<file path="config.mk">
export PLATFORM = ihp-sg13g2
export DESIGN_NAME = sync_ram_2p_flat
export DESIGN_NICKNAME = d
export VERILOG_FILES = /design/src/rtl/sync_ram_2p_pkg.sv /design/src/rtl/sync_ram_2p_if.sv /design/src/rtl/sync_ram_2p_rd_pipe.sv /design/src/rtl/sync_ram_2p.sv /design/src/flat_wrapper.sv
export SDC_FILE = /design/constraint.sdc
export NUM_CORES = 1
export LEC_CHECK = 0
export BUFFER_PORTS_ARGS = -buffer_cell sg13g2_buf_2
export CELL_PAD_IN_SITES_DETAIL_PLACEMENT = 1
export CELL_PAD_IN_SITES_GLOBAL_PLACEMENT = 2
export CORE_ASPECT_RATIO = 1.4
export CORE_MARGIN = 24
export CORE_UTILIZATION = 46
export DETAILED_ROUTE_END_ITERATION = 12
export MAX_ROUTING_LAYER = Metal4
export PLACE_DENSITY = 0.84
export SLEW_MARGIN = 20
export SYNTH_ARGS = -nofsm -noshare
export SYNTH_HDL_FRONTEND = slang
export SYNTH_SLANG_ARGS = --single-unit
</file>
<file path="constraint.sdc">
create_clock -name clk -period 1.7 [get_ports clk]
set_input_delay 0.34 -clock clk [delete_from_list [all_inputs] [get_ports clk]]
set_output_delay 0.34 -clock clk [all_outputs]
set_load 0.05 [all_outputs]
</file>
<file path="src/rtl/sync_ram_2p_pkg.sv">
// Shared definitions for the simple-dual-port RAM family.
package sync_ram_pkg;

    localparam int RDW_READ_FIRST  = 0;
    localparam int RDW_WRITE_FIRST = 1;

    typedef enum logic {
        ST_INIT,
        ST_READY
    } state_t;

    // Number of byte lanes in a word of the given width.
    function automatic int nbytes(int data_width);
        return data_width / 8;
    endfunction

endpackage

</file>
<file path="src/rtl/sync_ram_2p_if.sv">
// Request/response bundle of sync_ram_2p: one write port, one read port.
interface sync_ram_2p_if
    import sync_ram_pkg::*;
#(
    parameter int DATA_WIDTH = 16,
    parameter int ADDR_WIDTH = 4
);

    logic                            we;
    logic [nbytes(DATA_WIDTH)-1:0]   wbe;
    logic [ADDR_WIDTH-1:0]           waddr;
    logic [DATA_WIDTH-1:0]           din;
    logic                            re;
    logic [ADDR_WIDTH-1:0]           raddr;
    logic [DATA_WIDTH-1:0]           dout;
    logic                            rd_valid;
    logic                            init_busy;

    modport master (
        output we, wbe, waddr, din, re, raddr,
        input  dout, rd_valid, init_busy
    );

    modport slave (
        input  we, wbe, waddr, din, re, raddr,
        output dout, rd_valid, init_busy
    );

endinterface

</file>
<file path="src/rtl/sync_ram_2p_rd_pipe.sv">
// Read result pipeline: 1 or 2 register stages carrying data plus valid.
// Data stages load only with a valid beat so the output holds the last
// read result between reads; reset flushes every stage to zero.
module sync_ram_rd_pipe #(
    parameter int DATA_WIDTH = 16,
    parameter int RD_LATENCY = 1
) (
    input  logic                  clk,
    input  logic                  rst,
    input  logic                  in_vld,
    input  logic [DATA_WIDTH-1:0] in_data,
    output logic                  out_vld,
    output logic [DATA_WIDTH-1:0] out_data
);

    logic [RD_LATENCY-1:0]                 vld_pipe;
    logic [RD_LATENCY-1:0][DATA_WIDTH-1:0] dat_pipe;

    // Shift valid every cycle; advance data only behind a valid beat.
    always_ff @(posedge clk) begin
        if (rst) begin
            vld_pipe <= '0;
            dat_pipe <= '0;
        end else begin
            vld_pipe[0] <= in_vld;
            if (in_vld) dat_pipe[0] <= in_data;
            for (int s = 1; s < RD_LATENCY; s++) begin
                vld_pipe[s] <= vld_pipe[s-1];
                if (vld_pipe[s-1]) dat_pipe[s] <= dat_pipe[s-1];
            end
        end
    end

    assign out_vld  = vld_pipe[RD_LATENCY-1];
    assign out_data = dat_pipe[RD_LATENCY-1];

endmodule

</file>
<file path="src/rtl/sync_ram_2p.sv">
// Simple-dual-port synchronous RAM with byte enables, selectable
// read-during-write behaviour, 1/2-cycle read latency and optional
// post-reset clear sequence.
module sync_ram_2p
    import sync_ram_pkg::*;
#(
    parameter int DATA_WIDTH     = 16,
    parameter int ADDR_WIDTH     = 4,
    parameter int RD_LATENCY     = 1,
    parameter int RDW_MODE       = RDW_READ_FIRST,
    parameter int CLEAR_ON_RESET = 1
) (
    input  logic          clk,
    input  logic          rst,
    sync_ram_2p_if.slave  bus
);

    localparam int NB    = nbytes(DATA_WIDTH);
    localparam int DEPTH = 2 ** ADDR_WIDTH;

    if (DATA_WIDTH % 8 != 0) begin : g_bad_width
        $error("sync_ram_2p: DATA_WIDTH must be a multiple of 8");
    end
    if (RD_LATENCY != 1 && RD_LATENCY != 2) begin : g_bad_latency
        $error("sync_ram_2p: RD_LATENCY must be 1 or 2");
    end

    state_t                state, state_nx;
    logic [ADDR_WIDTH-1:0] ctr;
    logic [DATA_WIDTH-1:0] mem [DEPTH];
    logic [DATA_WIDTH-1:0] rd_word;
    logic                  rd_en;
    logic                  last_clear;

    // Clear sequence state and address counter.
    always_ff @(posedge clk) begin
        if (rst) begin
            state <= (CLEAR_ON_RESET != 0) ? ST_INIT : ST_READY;
            ctr   <= '0;
        end else begin
            state <= state_nx;
            if (state == ST_INIT) ctr <= ctr + ADDR_WIDTH'(1);
        end
    end

    // Leave INIT on the edge that clears the last word.
    always_comb begin
        state_nx   = state;
        last_clear = (ctr == ADDR_WIDTH'(DEPTH - 1));
        if (state == ST_INIT && last_clear) state_nx = ST_READY;
    end

    // Storage: zero fill during INIT, byte-lane writes once READY.
    always_ff @(posedge clk) begin
        if (!rst) begin
            if (state == ST_INIT) begin
                mem[ctr] <= '0;
            end else if (bus.we) begin
                for (int i = 0; i < NB; i++)
                    if (bus.wbe[i]) mem[bus.waddr][8*i +: 8] <= bus.din[8*i +: 8];
            end
        end
    end

    // Read word; write-first mode forwards the enabled lanes of a
    // colliding write, read-first sees the array before the write lands.
    always_comb begin
        rd_word = mem[bus.raddr];
        if (RDW_MODE == RDW_WRITE_FIRST && bus.we && bus.waddr == bus.raddr) begin
            for (int i = 0; i < NB; i++)
                if (bus.wbe[i]) rd_word[8*i +: 8] = bus.din[8*i +: 8];
        end
    end

    assign rd_en = (state == ST_READY) && bus.re;

    sync_ram_rd_pipe #(
        .DATA_WIDTH (DATA_WIDTH),
        .RD_LATENCY (RD_LATENCY)
    ) u_rd_pipe (
        .clk      (clk),
        .rst      (rst),
        .in_vld   (rd_en),
        .in_data  (rd_word),
        .out_vld  (bus.rd_valid),
        .out_data (bus.dout)
    );

    assign bus.init_busy = (state == ST_INIT);

endmodule
</file>
<file path="src/flat_wrapper.sv">
// flat-port wrapper written by rule: the top's interface ports become plain ports
module sync_ram_2p_flat import sync_ram_pkg::*;
#(
    parameter int DATA_WIDTH     = 16,
    parameter int ADDR_WIDTH     = 4,
    parameter int RD_LATENCY     = 1,
    parameter int RDW_MODE       = RDW_READ_FIRST,
    parameter int CLEAR_ON_RESET = 1
)
  (clk, rst, bus_we, bus_wbe, bus_waddr, bus_din, bus_re, bus_raddr, bus_dout, bus_rd_valid, bus_init_busy);
  sync_ram_2p_if #(.DATA_WIDTH(DATA_WIDTH), .ADDR_WIDTH(ADDR_WIDTH)) bus_i ();
  input  logic clk;
  input  logic rst;
  input wire logic [$bits(bus_i.we)-1:0] bus_we;
  input wire logic [$bits(bus_i.wbe)-1:0] bus_wbe;
  input wire logic [$bits(bus_i.waddr)-1:0] bus_waddr;
  input wire logic [$bits(bus_i.din)-1:0] bus_din;
  input wire logic [$bits(bus_i.re)-1:0] bus_re;
  input wire logic [$bits(bus_i.raddr)-1:0] bus_raddr;
  output wire logic [$bits(bus_i.dout)-1:0] bus_dout;
  output wire logic [$bits(bus_i.rd_valid)-1:0] bus_rd_valid;
  output wire logic [$bits(bus_i.init_busy)-1:0] bus_init_busy;
  assign bus_i.we = bus_we;
  assign bus_i.wbe = bus_wbe;
  assign bus_i.waddr = bus_waddr;
  assign bus_i.din = bus_din;
  assign bus_i.re = bus_re;
  assign bus_i.raddr = bus_raddr;
  assign bus_dout = bus_i.dout;
  assign bus_rd_valid = bus_i.rd_valid;
  assign bus_init_busy = bus_i.init_busy;
  sync_ram_2p #(.DATA_WIDTH(DATA_WIDTH), .ADDR_WIDTH(ADDR_WIDTH), .RD_LATENCY(RD_LATENCY), .RDW_MODE(RDW_MODE), .CLEAR_ON_RESET(CLEAR_ON_RESET)) u_core (.clk(clk), .rst(rst), .bus(bus_i));
endmodule
</file>
==> results of run 1 <==
==> power by group <==
part,internal (uW),switching [uW],total (uW)
Sequential,8880,7.72,8890
Combinational,253,276,529
Clock,3800,1950,5750
==> kinds of logic after synthesis <==
logic type      count (synthesis)
mux                           317
flops                         278
simple gates                  173
buf+inv                       120
compound gates                119
xor+xnor                        3
other cells                     1
==> cell type report <==
| cell class | count | area [um2] | area share |
|---|---|---|---|
| clock buffer | 49 | 2030 | 0.0697 |
| timing repair buffer | 177 | 2000 | 0.0689 |
| multi-input combinational | 612 | 9350 | 0.322 |
| tie | 278 | 2020 | 0.0694 |
| clock inverter | 1 | 7.26 | 0.000250 |
| inverter | 9 | 49.0 | 0.00168 |
| sequential | 278 | 13600 | 0.468 |
==> flip-flops by register name (all words and copies together), names as in the netlist <==
signal	cells
u_core.ctr	4
u_core.mem	256
u_core.state	1
u_core.u_rd_pipe.out_data	16
u_core.u_rd_pipe.out_vld	1
==> cell usage after synthesis, types with 2 or more instances <==
library cell	instances
buf_8	2
a22oi_1	24
nand3_1	25
xnor2_1	3
nor2_1	10
inv_1	9
nor3_1	8
mux2_1	272
a21oi_1	64
and2_1	21
buf_2	64
mux4_1	45
nand4_1	10
and3_1	3
or2_1	4
buf_4	8
o21ai_1	29
nand2_1	38
buf_1	36
nor4_1	2
dfrbpq_1	278
nor2b_1	49
==> metrics by stage <==
step	hold slack (ns)	cell area, um2	total power [uW]	std cells
after floorplan	0.297	26100	9330	1288
after global placement	0.291	27000	9480	1354
after detailed placement	0.296	27000	9480	1354
after CTS	0.184	29100	15200	1404
after global routing	0.177	29100	15500	1404
final	0.210	29100	15200	1404
==> layer usage <==
layer   part of all wire  routed length [um]
Metal4             0.025                1180
Metal5                 0                   0
Metal2              0.59               27600
Metal3              0.39               18300
==> worst max-delay path, cell delays in order (launching register included) <==
cell and delay (ns):
dfrbpq_1 0.23, and2_2 0.16, and3_1 0.22, buf_1 0.24, and2_1 0.27, buf_2 0.18
mux2_1 0.11
==> worst max path at each step <==
stage	to	slack, ns	from	cells past startpoint
4_1_cts	u_core.mem[3][5]	0.16	u_core.state	7
3_3_place_gp	u_core.u_rd_pipe.out_data[8]	0.06	rst	9
2_1_floorplan	u_core.mem[8][12]	0.25	bus_we	9
5_1_grt	u_core.mem[7][5]	0.004	u_core.state	6
3_5_place_dp	u_core.u_rd_pipe.out_data[8]	0.009	rst	9
6_report	u_core.mem[3][1]	0.17	u_core.state	6
==> cells in the final DEF (no fill, tap or decap), drive strengths merged <==
| master | n |
|---|---|
| mux4 | 45 |
| nand2 | 38 |
| xnor2 | 3 |
| nand3 | 25 |
| a21oi | 65 |
| and2 | 22 |
| o21ai | 29 |
| and4 | 1 |
| nand3b | 1 |
| nor2 | 10 |
| and3 | 3 |
| nand4 | 10 |
| or2 | 4 |
| a21o | 1 |
| dfrbpq | 278 |
| buf | 226 |
| nor2b | 49 |
| tiehi | 278 |
| inv | 10 |
| nor4 | 2 |
| nor3 | 8 |
| mux2 | 272 |
| a22oi | 24 |
==> results.json, run 1 <==
{
  "setup_viol": 0,
  "yosys.area.top_type": "dfrbpq_1",
  "wirelength_mm": 47.1,
  "pre_cts_ws_ns": 0.00872,
  "dominantRegCellSynth": "dfrbpq_1",
  "numCtsBuffers": 44,
  "initial_core_util": 0.472,
  "ctsHtreeMaxLevel": 3,
  "yosys_register_bits": 278,
  "period_minus_slack_ns": 1.53,
  "coreArea_mm2": 0.0511,
  "worst-r2r-cell-count": 6,
  "synthMuxAreaShare": 0.276,
  "synth_simple_gate_area_frac": 0.0634,
  "num_antenna_cells": 0,
  "area_delta_synth_final_pct": 20.8,
  "yosysSeqAreaShare": 0.566,
  "drc_errors": 0,
  "min-delay-start": "rst",
  "drive_above_1_share": 0.120,
  "p_leak_uw": 1.46,
  "yosysTopAreaCellShare": 0.566,
  "drt-pass1-iter-count": 4,
  "tap-cell-count": 0,
  "crit_type": "reg2reg",
  "use_metal4": 0.00184,
  "io_buffers": 47,
  "required_ns": 1.89,
  "vias_per_cell": 5.98,
  "timing.final.crit_share": 0.903,
  "die_area_mm2": 0.0769,
  "finalClockSkew_ns": 0.00903,
  "grt.busiest_layer": "Metal2",
  "worst_slew_pin_slew_ns": 0.297,
  "antenna_found_initial": 0,
  "hold_depth": 2,
  "cts_root_buf": "buf_8",
  "synth-xor-area-share": 0.00181,
  "power_density_mw_per_mm2": 522,
  "final_util": 0.569,
  "holdPathEnd": "u_core.ctr[1]",
  "use_metal3": 0.115,
  "grt_start_max_net_pins": 9,
  "cap_viol_max_count": 0,
  "ctsResizeCount": 0,
  "cts_buffer_depth": 3,
  "cts.clk_slew.worst_paths_ns": 0.03,
  "gr-usage-all-layers": 0.112,
  "cts_hold_buf": 0,
  "synth_compound_area_frac": 0.0470,
  "critPathArrivalTime_ns": 1.72,
  "syn_area_mm2": 0.0241,
  "cts_num_sinks": 278,
  "critPathMaxFanout": 7,
  "grt_pass1_wl_mm": 71.1,
  "ios": 48,
  "gp_congestion": 0.601,
  "yosysWarningCount": 1,
  "status": "complete, no violations",
  "cts_tree": "built",
  "vias": 8391,
  "setup_slack_ns": 0.166,
  "finalHoldViolCount": 0,
  "drv_slew": 0,
  "synth_area_leaders": "dfrbpq_1 (57%), mux2_1 (20%), mux4_1 (7.1%)",
  "fin_nets": 1430,
  "min_path_type": "in2reg",
  "grt-ovfl-total": 0,
  "syn-mean-instance-area_um2": 23.8,
  "max_freq_ghz": 0.652,
  "r2r_end": "u_core.mem[3][1]",
  "rsz0062_at_grt": "no",
  "cts_setup_buffers": 0,
  "startpoint_type": "flip-flop",
  "peakVddDrop_mv": 8.94,
  "drv_fanout": 0,
  "die_w_um": 241,
  "synth_comb_area_leader": "multiplexers",
  "ff2ff_setup_slack_ns": 0.17,
  "setup_tns_ns": 0,
  "end_kind": "flip-flop",
  "die-height_um": 319,
  "postRouteAntennaNets": 0,
  "fill_cells": 2947,
  "insertion_delay_ns": 0.31,
  "wire_per_inst_um": 33.5,
  "ys_types": 29,
  "syn_inst": 1011,
  "place_hpwl_mm": 34.9,
  "drtIter0Drc": 392,
  "rows": 70,
  "slew_headroom": 0.882,
  "grt_pass1_vias": 9377,
  "timing.rr.start": "u_core.state",
  "metal2_usage": 0.218
}
(Power assumes the default switching activity.)
==> run 2, diff against run 1 <==
--- a/config.mk
+++ b/config.mk
@@ -11,3 +11,2 @@
 export CORE_ASPECT_RATIO = 1.4
-export CORE_MARGIN = 24
 export CORE_UTILIZATION = 46
--- a/constraint.sdc
+++ b/constraint.sdc
@@ -3,2 +3,2 @@
 set_output_delay 0.34 -clock clk [all_outputs]
-set_load 0.05 [all_outputs]
+set_load 0.02 [all_outputs]
==> results.json, run 2 (synthesis gave the netlist of run 1 again) <==
{
  "insertion_delay_ns": 0.31,
  "metal2_usage": 0.237,
  "antenna_found_initial": 0,
  "area_delta_synth_final_pct": 20.6,
  "largest_reg_flops": 256,
  "initial_core_util": 0.465,
  "final_cell_mix": "dfrbpq_1 (278), tiehi (278), mux2_1 (272)",
  "drtIter0Drc": 442,
  "regArea_mm2": 0.0136,
  "vias": 8263,
  "crit_type": "reg2reg",
  "startpoint_type": "flip-flop",
  "num_antenna_cells": 0,
  "grt_pass1_vias": 9204,
  "numCtsBuffers": 44,
  "ctsHtreeMaxLevel": 3,
  "vias_per_cell": 5.92,
  "period_minus_slack_ns": 1.50,
  "regMostFlops": "u_core.mem",
  "critPathMaxFanout": 8,
  "slew_headroom": 0.833,
  "p_leak_uw": 1.50,
  "drt-pass1-iter-count": 5,
  "cts.clk_slew.worst_paths_ns": 0.03,
  "rsz0062_at_grt": "no",
  "cts_setup_buffers": 0,
  "use_metal3": 0.127,
  "power_density_mw_per_mm2": 522,
  "die-height_um": 306,
  "peakVddDrop_mv": 10.4,
  "drv_slew": 0,
  "postRouteAntennaNets": 0,
  "place_hpwl_mm": 34.3,
  "wire_per_inst_um": 33.5,
  "cts_buffer_depth": 3,
  "cts_tree": "built",
  "die_area_mm2": 0.0698,
  "grt_pass1_wl_mm": 70.7,
  "use_metal4": 0.00480,
  "worst_slew_pin_slew_ns": 0.418,
  "cts_num_sinks": 278,
  "fill_cells": 3023,
  "hold_slack_ns": 0.191,
  "min_path_type": "in2reg",
  "gr-usage-all-layers": 0.123,
  "drc_errors": 0,
  "finalClockSkew_ns": 0.0104,
  "cts_root_buf": "buf_8",
  "rows": 71,
  "grt_start_max_net_pins": 9,
  "drv_fanout": 0,
  "cap_viol_max_count": 0,
  "ios": 48,
  "coreArea_mm2": 0.0518,
  "cts_hold_buf": 0,
  "drive_above_1_share": 0.119,
  "gp_congestion": 0.566,
  "status": "complete, no violations",
  "die_w_um": 228,
  "finalHoldViolCount": 0,
  "multi_input_area_mm2": 0.00935,
  "io_buffers": 47,
  "end_kind": "flip-flop",
  "max_freq_ghz": 0.665,
  "setup_viol": 0,
  "required_ns": 1.88,
  "grt.busiest_layer": "Metal2",
  "grt-ovfl-total": 0,
  "timing.final.crit_share": 0.884,
  "tap-cell-count": 0,
  "fin_nets": 1422,
  "wirelength_mm": 46.8,
  "power_uw": 15200,
  "critPathArrivalTime_ns": 1.69
}
run 2: cell types whose count changed in the layout (fill, tap and decap cells not counted):
cell	previous run	this run
buf_1	60	55
buf_2	74	71
buf_4	13	11
buf_8	39	41
run 2: layout make-up:
| class | instances | area share |
|---|---|---|
| Clock inverter | 1 | 0.000250 |
| Multi-Input combinational cell | 612 | 0.322 |
| Timing Repair Buffer | 169 | 0.0674 |
| Tie cell | 278 | 0.0695 |
| Clock buffer | 49 | 0.0698 |
| Inverter | 9 | 0.00169 |
| Sequential cell | 278 | 0.469 |
run 2: what timing repair did:
| action | CTS | global route |
|---|---|---|
| setup endpoints to repair | 0 | 3 |
| resized for setup | 0 | 1 |
| hold endpoints to repair | 0 | 0 |
run 2: power breakdown:
| group | switching, uW | internal, uW | total, uW |
|---|---|---|---|
| logic | 279 | 253 | 532 |
| clock network | 1950 | 3790 | 5750 |
| registers | 7.63 | 8880 | 8890 |
run 2: per-layer routing:
metal | vias up | wire length, um
Metal5 | - | 0
Metal3 | 103 | 18300
Metal4 | 0 | 1210
Metal2 | 3775 | 27300
Metal1 | 4385 | -
run 2: worst paths after layout:
kind	from	endpoint	slack (ns)	cells after the start
setup / recovery	u_core.state	u_core.mem[12][3]	0.20	6
hold / removal	rst	u_core.state	0.19	2
setup reg to reg	u_core.state	u_core.mem[12][3]	0.20	6
hold reg to reg	u_core.u_rd_pipe.out_data[4]	u_core.u_rd_pipe.out_data[4]	0.30	2
run 2: critical path, stage by stage (launching register included):
cell and delay, ns:
dfrbpq_1 0.22, and2_2 0.15, and3_1 0.26, nand3_1 0.22
o21ai_1 0.21, buf_8 0.15, mux2_1 0.17
run 2: through the flow:
stage	utilization	setup slack [ns]	instance area, um2	std cells	setup TNS [ns]
floorplan	-	0.251	26100	1288	0
detailed placement	0.521	-0.0452	27000	1346	-0.712
CTS	0.561	0.112	29000	1396	0
global placement	0.521	-0.0201	27000	1346	-0.227
finish	0.561	0.197	29000	1396	0
global route	0.561	0.0811	29000	1396	0
==> run 3, diff against run 2 <==
CELL_PAD_IN_SITES_DETAIL_PLACEMENT = not set   (was 1)
CELL_PAD_IN_SITES_GLOBAL_PLACEMENT = not set   (was 2)
CORE_UTILIZATION = 55   (was 46)
PLACE_DENSITY = 0.77   (was 0.84)
==> results.json, run 3 (synthesis gave the netlist of run 1 again) <==
{
  "dr_wl_metal4_mm": 1.41,
  "cts_tree": "built",
  "coreArea_mm2": 0.0433,
  "critPathMaxFanout": 8,
  "drc_errors": 0,
  "die-height_um": 283,
  "wl_metal2_mm": 24.7,
  "rsz0062_at_grt": "no",
  "tap-cell-count": 0,
  "startpoint_type": "flip-flop",
  "vias": 8507,
  "pwr-share-clk": 0.378,
  "min_path_type": "in2reg",
  "io_buffers": 47,
  "end_kind": "flip-flop",
  "drive_above_1_share": 0.116,
  "drv_slew": 0,
  "max_freq_ghz": 0.649,
  "insertion_delay_ns": 0.30,
  "drt-pass1-iter-count": 5,
  "worst_slew_pin_slew_ns": 0.305,
  "timing.final.crit_share": 0.907,
  "timing.rr.start": "u_core.state",
  "hold_slack_ns": 0.167,
  "largest_reg_flops": 256,
  "peakVddDrop_mv": 5.76,
  "drtIter0Drc": 411,
  "die_area_mm2": 0.0599,
  "grt_pass1_vias": 8938,
  "critPathLaunch": "u_core.state",
  "cts_setup_buffers": 0,
  "p_int_uw": 12900,
  "die_w_um": 212,
  "grt-ovfl-total": 0,
  "finalClockSkew_ns": 0.0117,
  "worst_path_most_repeated_cell": "buf_1",
  "gp_congestion": 0.610,
  "cts_root_buf": "buf_8",
  "numCtsBuffers": 44,
  "pwr-share-seq": 0.588,
  "cts_buffer_depth": 3,
  "gr-usage-all-layers": 0.132,
  "status": "complete, no violations",
  "cpPeakStageDelay_ns": 0.25,
  "setup_viol": 0,
  "period_minus_slack_ns": 1.54,
  "min-delay-start": "rst",
  "wirelength_mm": 43.2,
  "slew_headroom": 0.878,
  "final_util": 0.667,
  "postRouteAntennaNets": 0,
  "drv_fanout": 0,
  "initial_core_util": 0.556,
  "vias_per_cell": 6.05,
  "place_hpwl_mm": 31.6,
  "cap_viol_max_count": 0,
  "critPathArrivalTime_ns": 1.72,
  "finalHoldViolCount": 0,
  "cts_hold_buf": 0,
  "swShare": 0.145,
  "ctsResizeCount": 0,
  "area_delta_synth_final_pct": 19.9,
  "antenna_found_initial": 0,
  "grt_start_max_net_pins": 9,
  "power.switching_uw": 2200,
  "regMostFlops": "u_core.mem",
  "power_density_mw_per_mm2": 524,
  "p_leak_uw": 1.10,
  "ios": 48,
  "grt_pass1_wl_mm": 65.4,
  "cts_num_sinks": 278,
  "fin_nets": 1431,
  "cp_slowest_cell": "and3_1",
  "combPwrFrac": 0.034,
  "num_antenna_cells": 0,
  "path_cells": "and2_2 -> and3_1 -> buf_1 -> and2_1 -> buf_1 -> mux2_1",
  "rows": 65,
  "wl_metal3_mm": 17.0,
  "cts.clk_slew.worst_paths_ns": 0.03,
  "fill_cells": 1886,
  "ctsHtreeMaxLevel": 3,
  "crit_type": "reg2reg",
  "final_cell_mix": "dfrbpq_1 (278), tiehi (278), mux2_1 (272)",
  "wire_per_inst_um": 30.7,
  "required_ns": 1.88
}
[run 3: cell count changes in the layout (fill, tap and decap cells not counted), sizes merged]
cell	delta
buf	+9
[run 3: per-layer routing]
layer,share of wire,vias to the layer above,GRT usage
Metal1,-,4388,-
Metal2,0.57,3927,0.257
Metal3,0.39,192,0.134
Metal4,0.033,0,0.00358
Metal5,0,-,-
[run 3: stage by stage]
step,power (uW),instance area (um2),setup WS [ns],std cells,setup TNS [ns]
global route,15400,28900,0.0323,1405,0
global placement,9460,26800,0.0390,1355,0
CTS,15100,28900,0.135,1405,0
finish,15100,28900,0.158,1405,0
floorplan,9330,26100,0.251,1288,0
detailed placement,9460,26800,-0.0146,1355,-0.0367
[run 3: worst max-delay path, delay by kind of cell, from the launching register on]
kind	cells	cell delay, ns
simple gates	3	0.60
buf+inv	2	0.44
mux	1	0.14
flops	1	0.23
[run 3: layout make-up]
type | count | area (um2) | share of cell area
flip-flops and latches | 278 | 13600 | 0.472
repair buffers | 178 | 1810 | 0.0626
inverters | 9 | 49.0 | 0.00170
clock inverters | 1 | 7.26 | 0.000251
tie cells | 278 | 2020 | 0.0699
multi-input cells | 612 | 9350 | 0.324
clock buffers | 49 | 2030 | 0.0702
[run 3: path summary, 6_finish.rpt]
| path | end | slack (ns) | cells past startpoint |
|---|---|---|---|
| worst max-delay path | u_core.mem[1][10] | 0.16 | 6 |
| worst min-delay path | u_core.ctr[3] | 0.17 | 2 |
| worst max register to register | u_core.mem[1][10] | 0.16 | 6 |
| worst min register to register | u_core.u_rd_pipe.out_data[1] | 0.30 | 2 |
[run 3: power groups by stage]
| stage | clock network (uW) | registers [uW] | logic (uW) |
|---|---|---|---|
| final | 5720 | 8890 | 515 |
| after global routing | 5970 | 8890 | 552 |
| after CTS | 5760 | 8890 | 501 |
| after detailed placement | 0 | 8960 | 499 |
| after global placement | 0 | 8960 | 497 |
| after floorplan | 0 | 8960 | 375 |
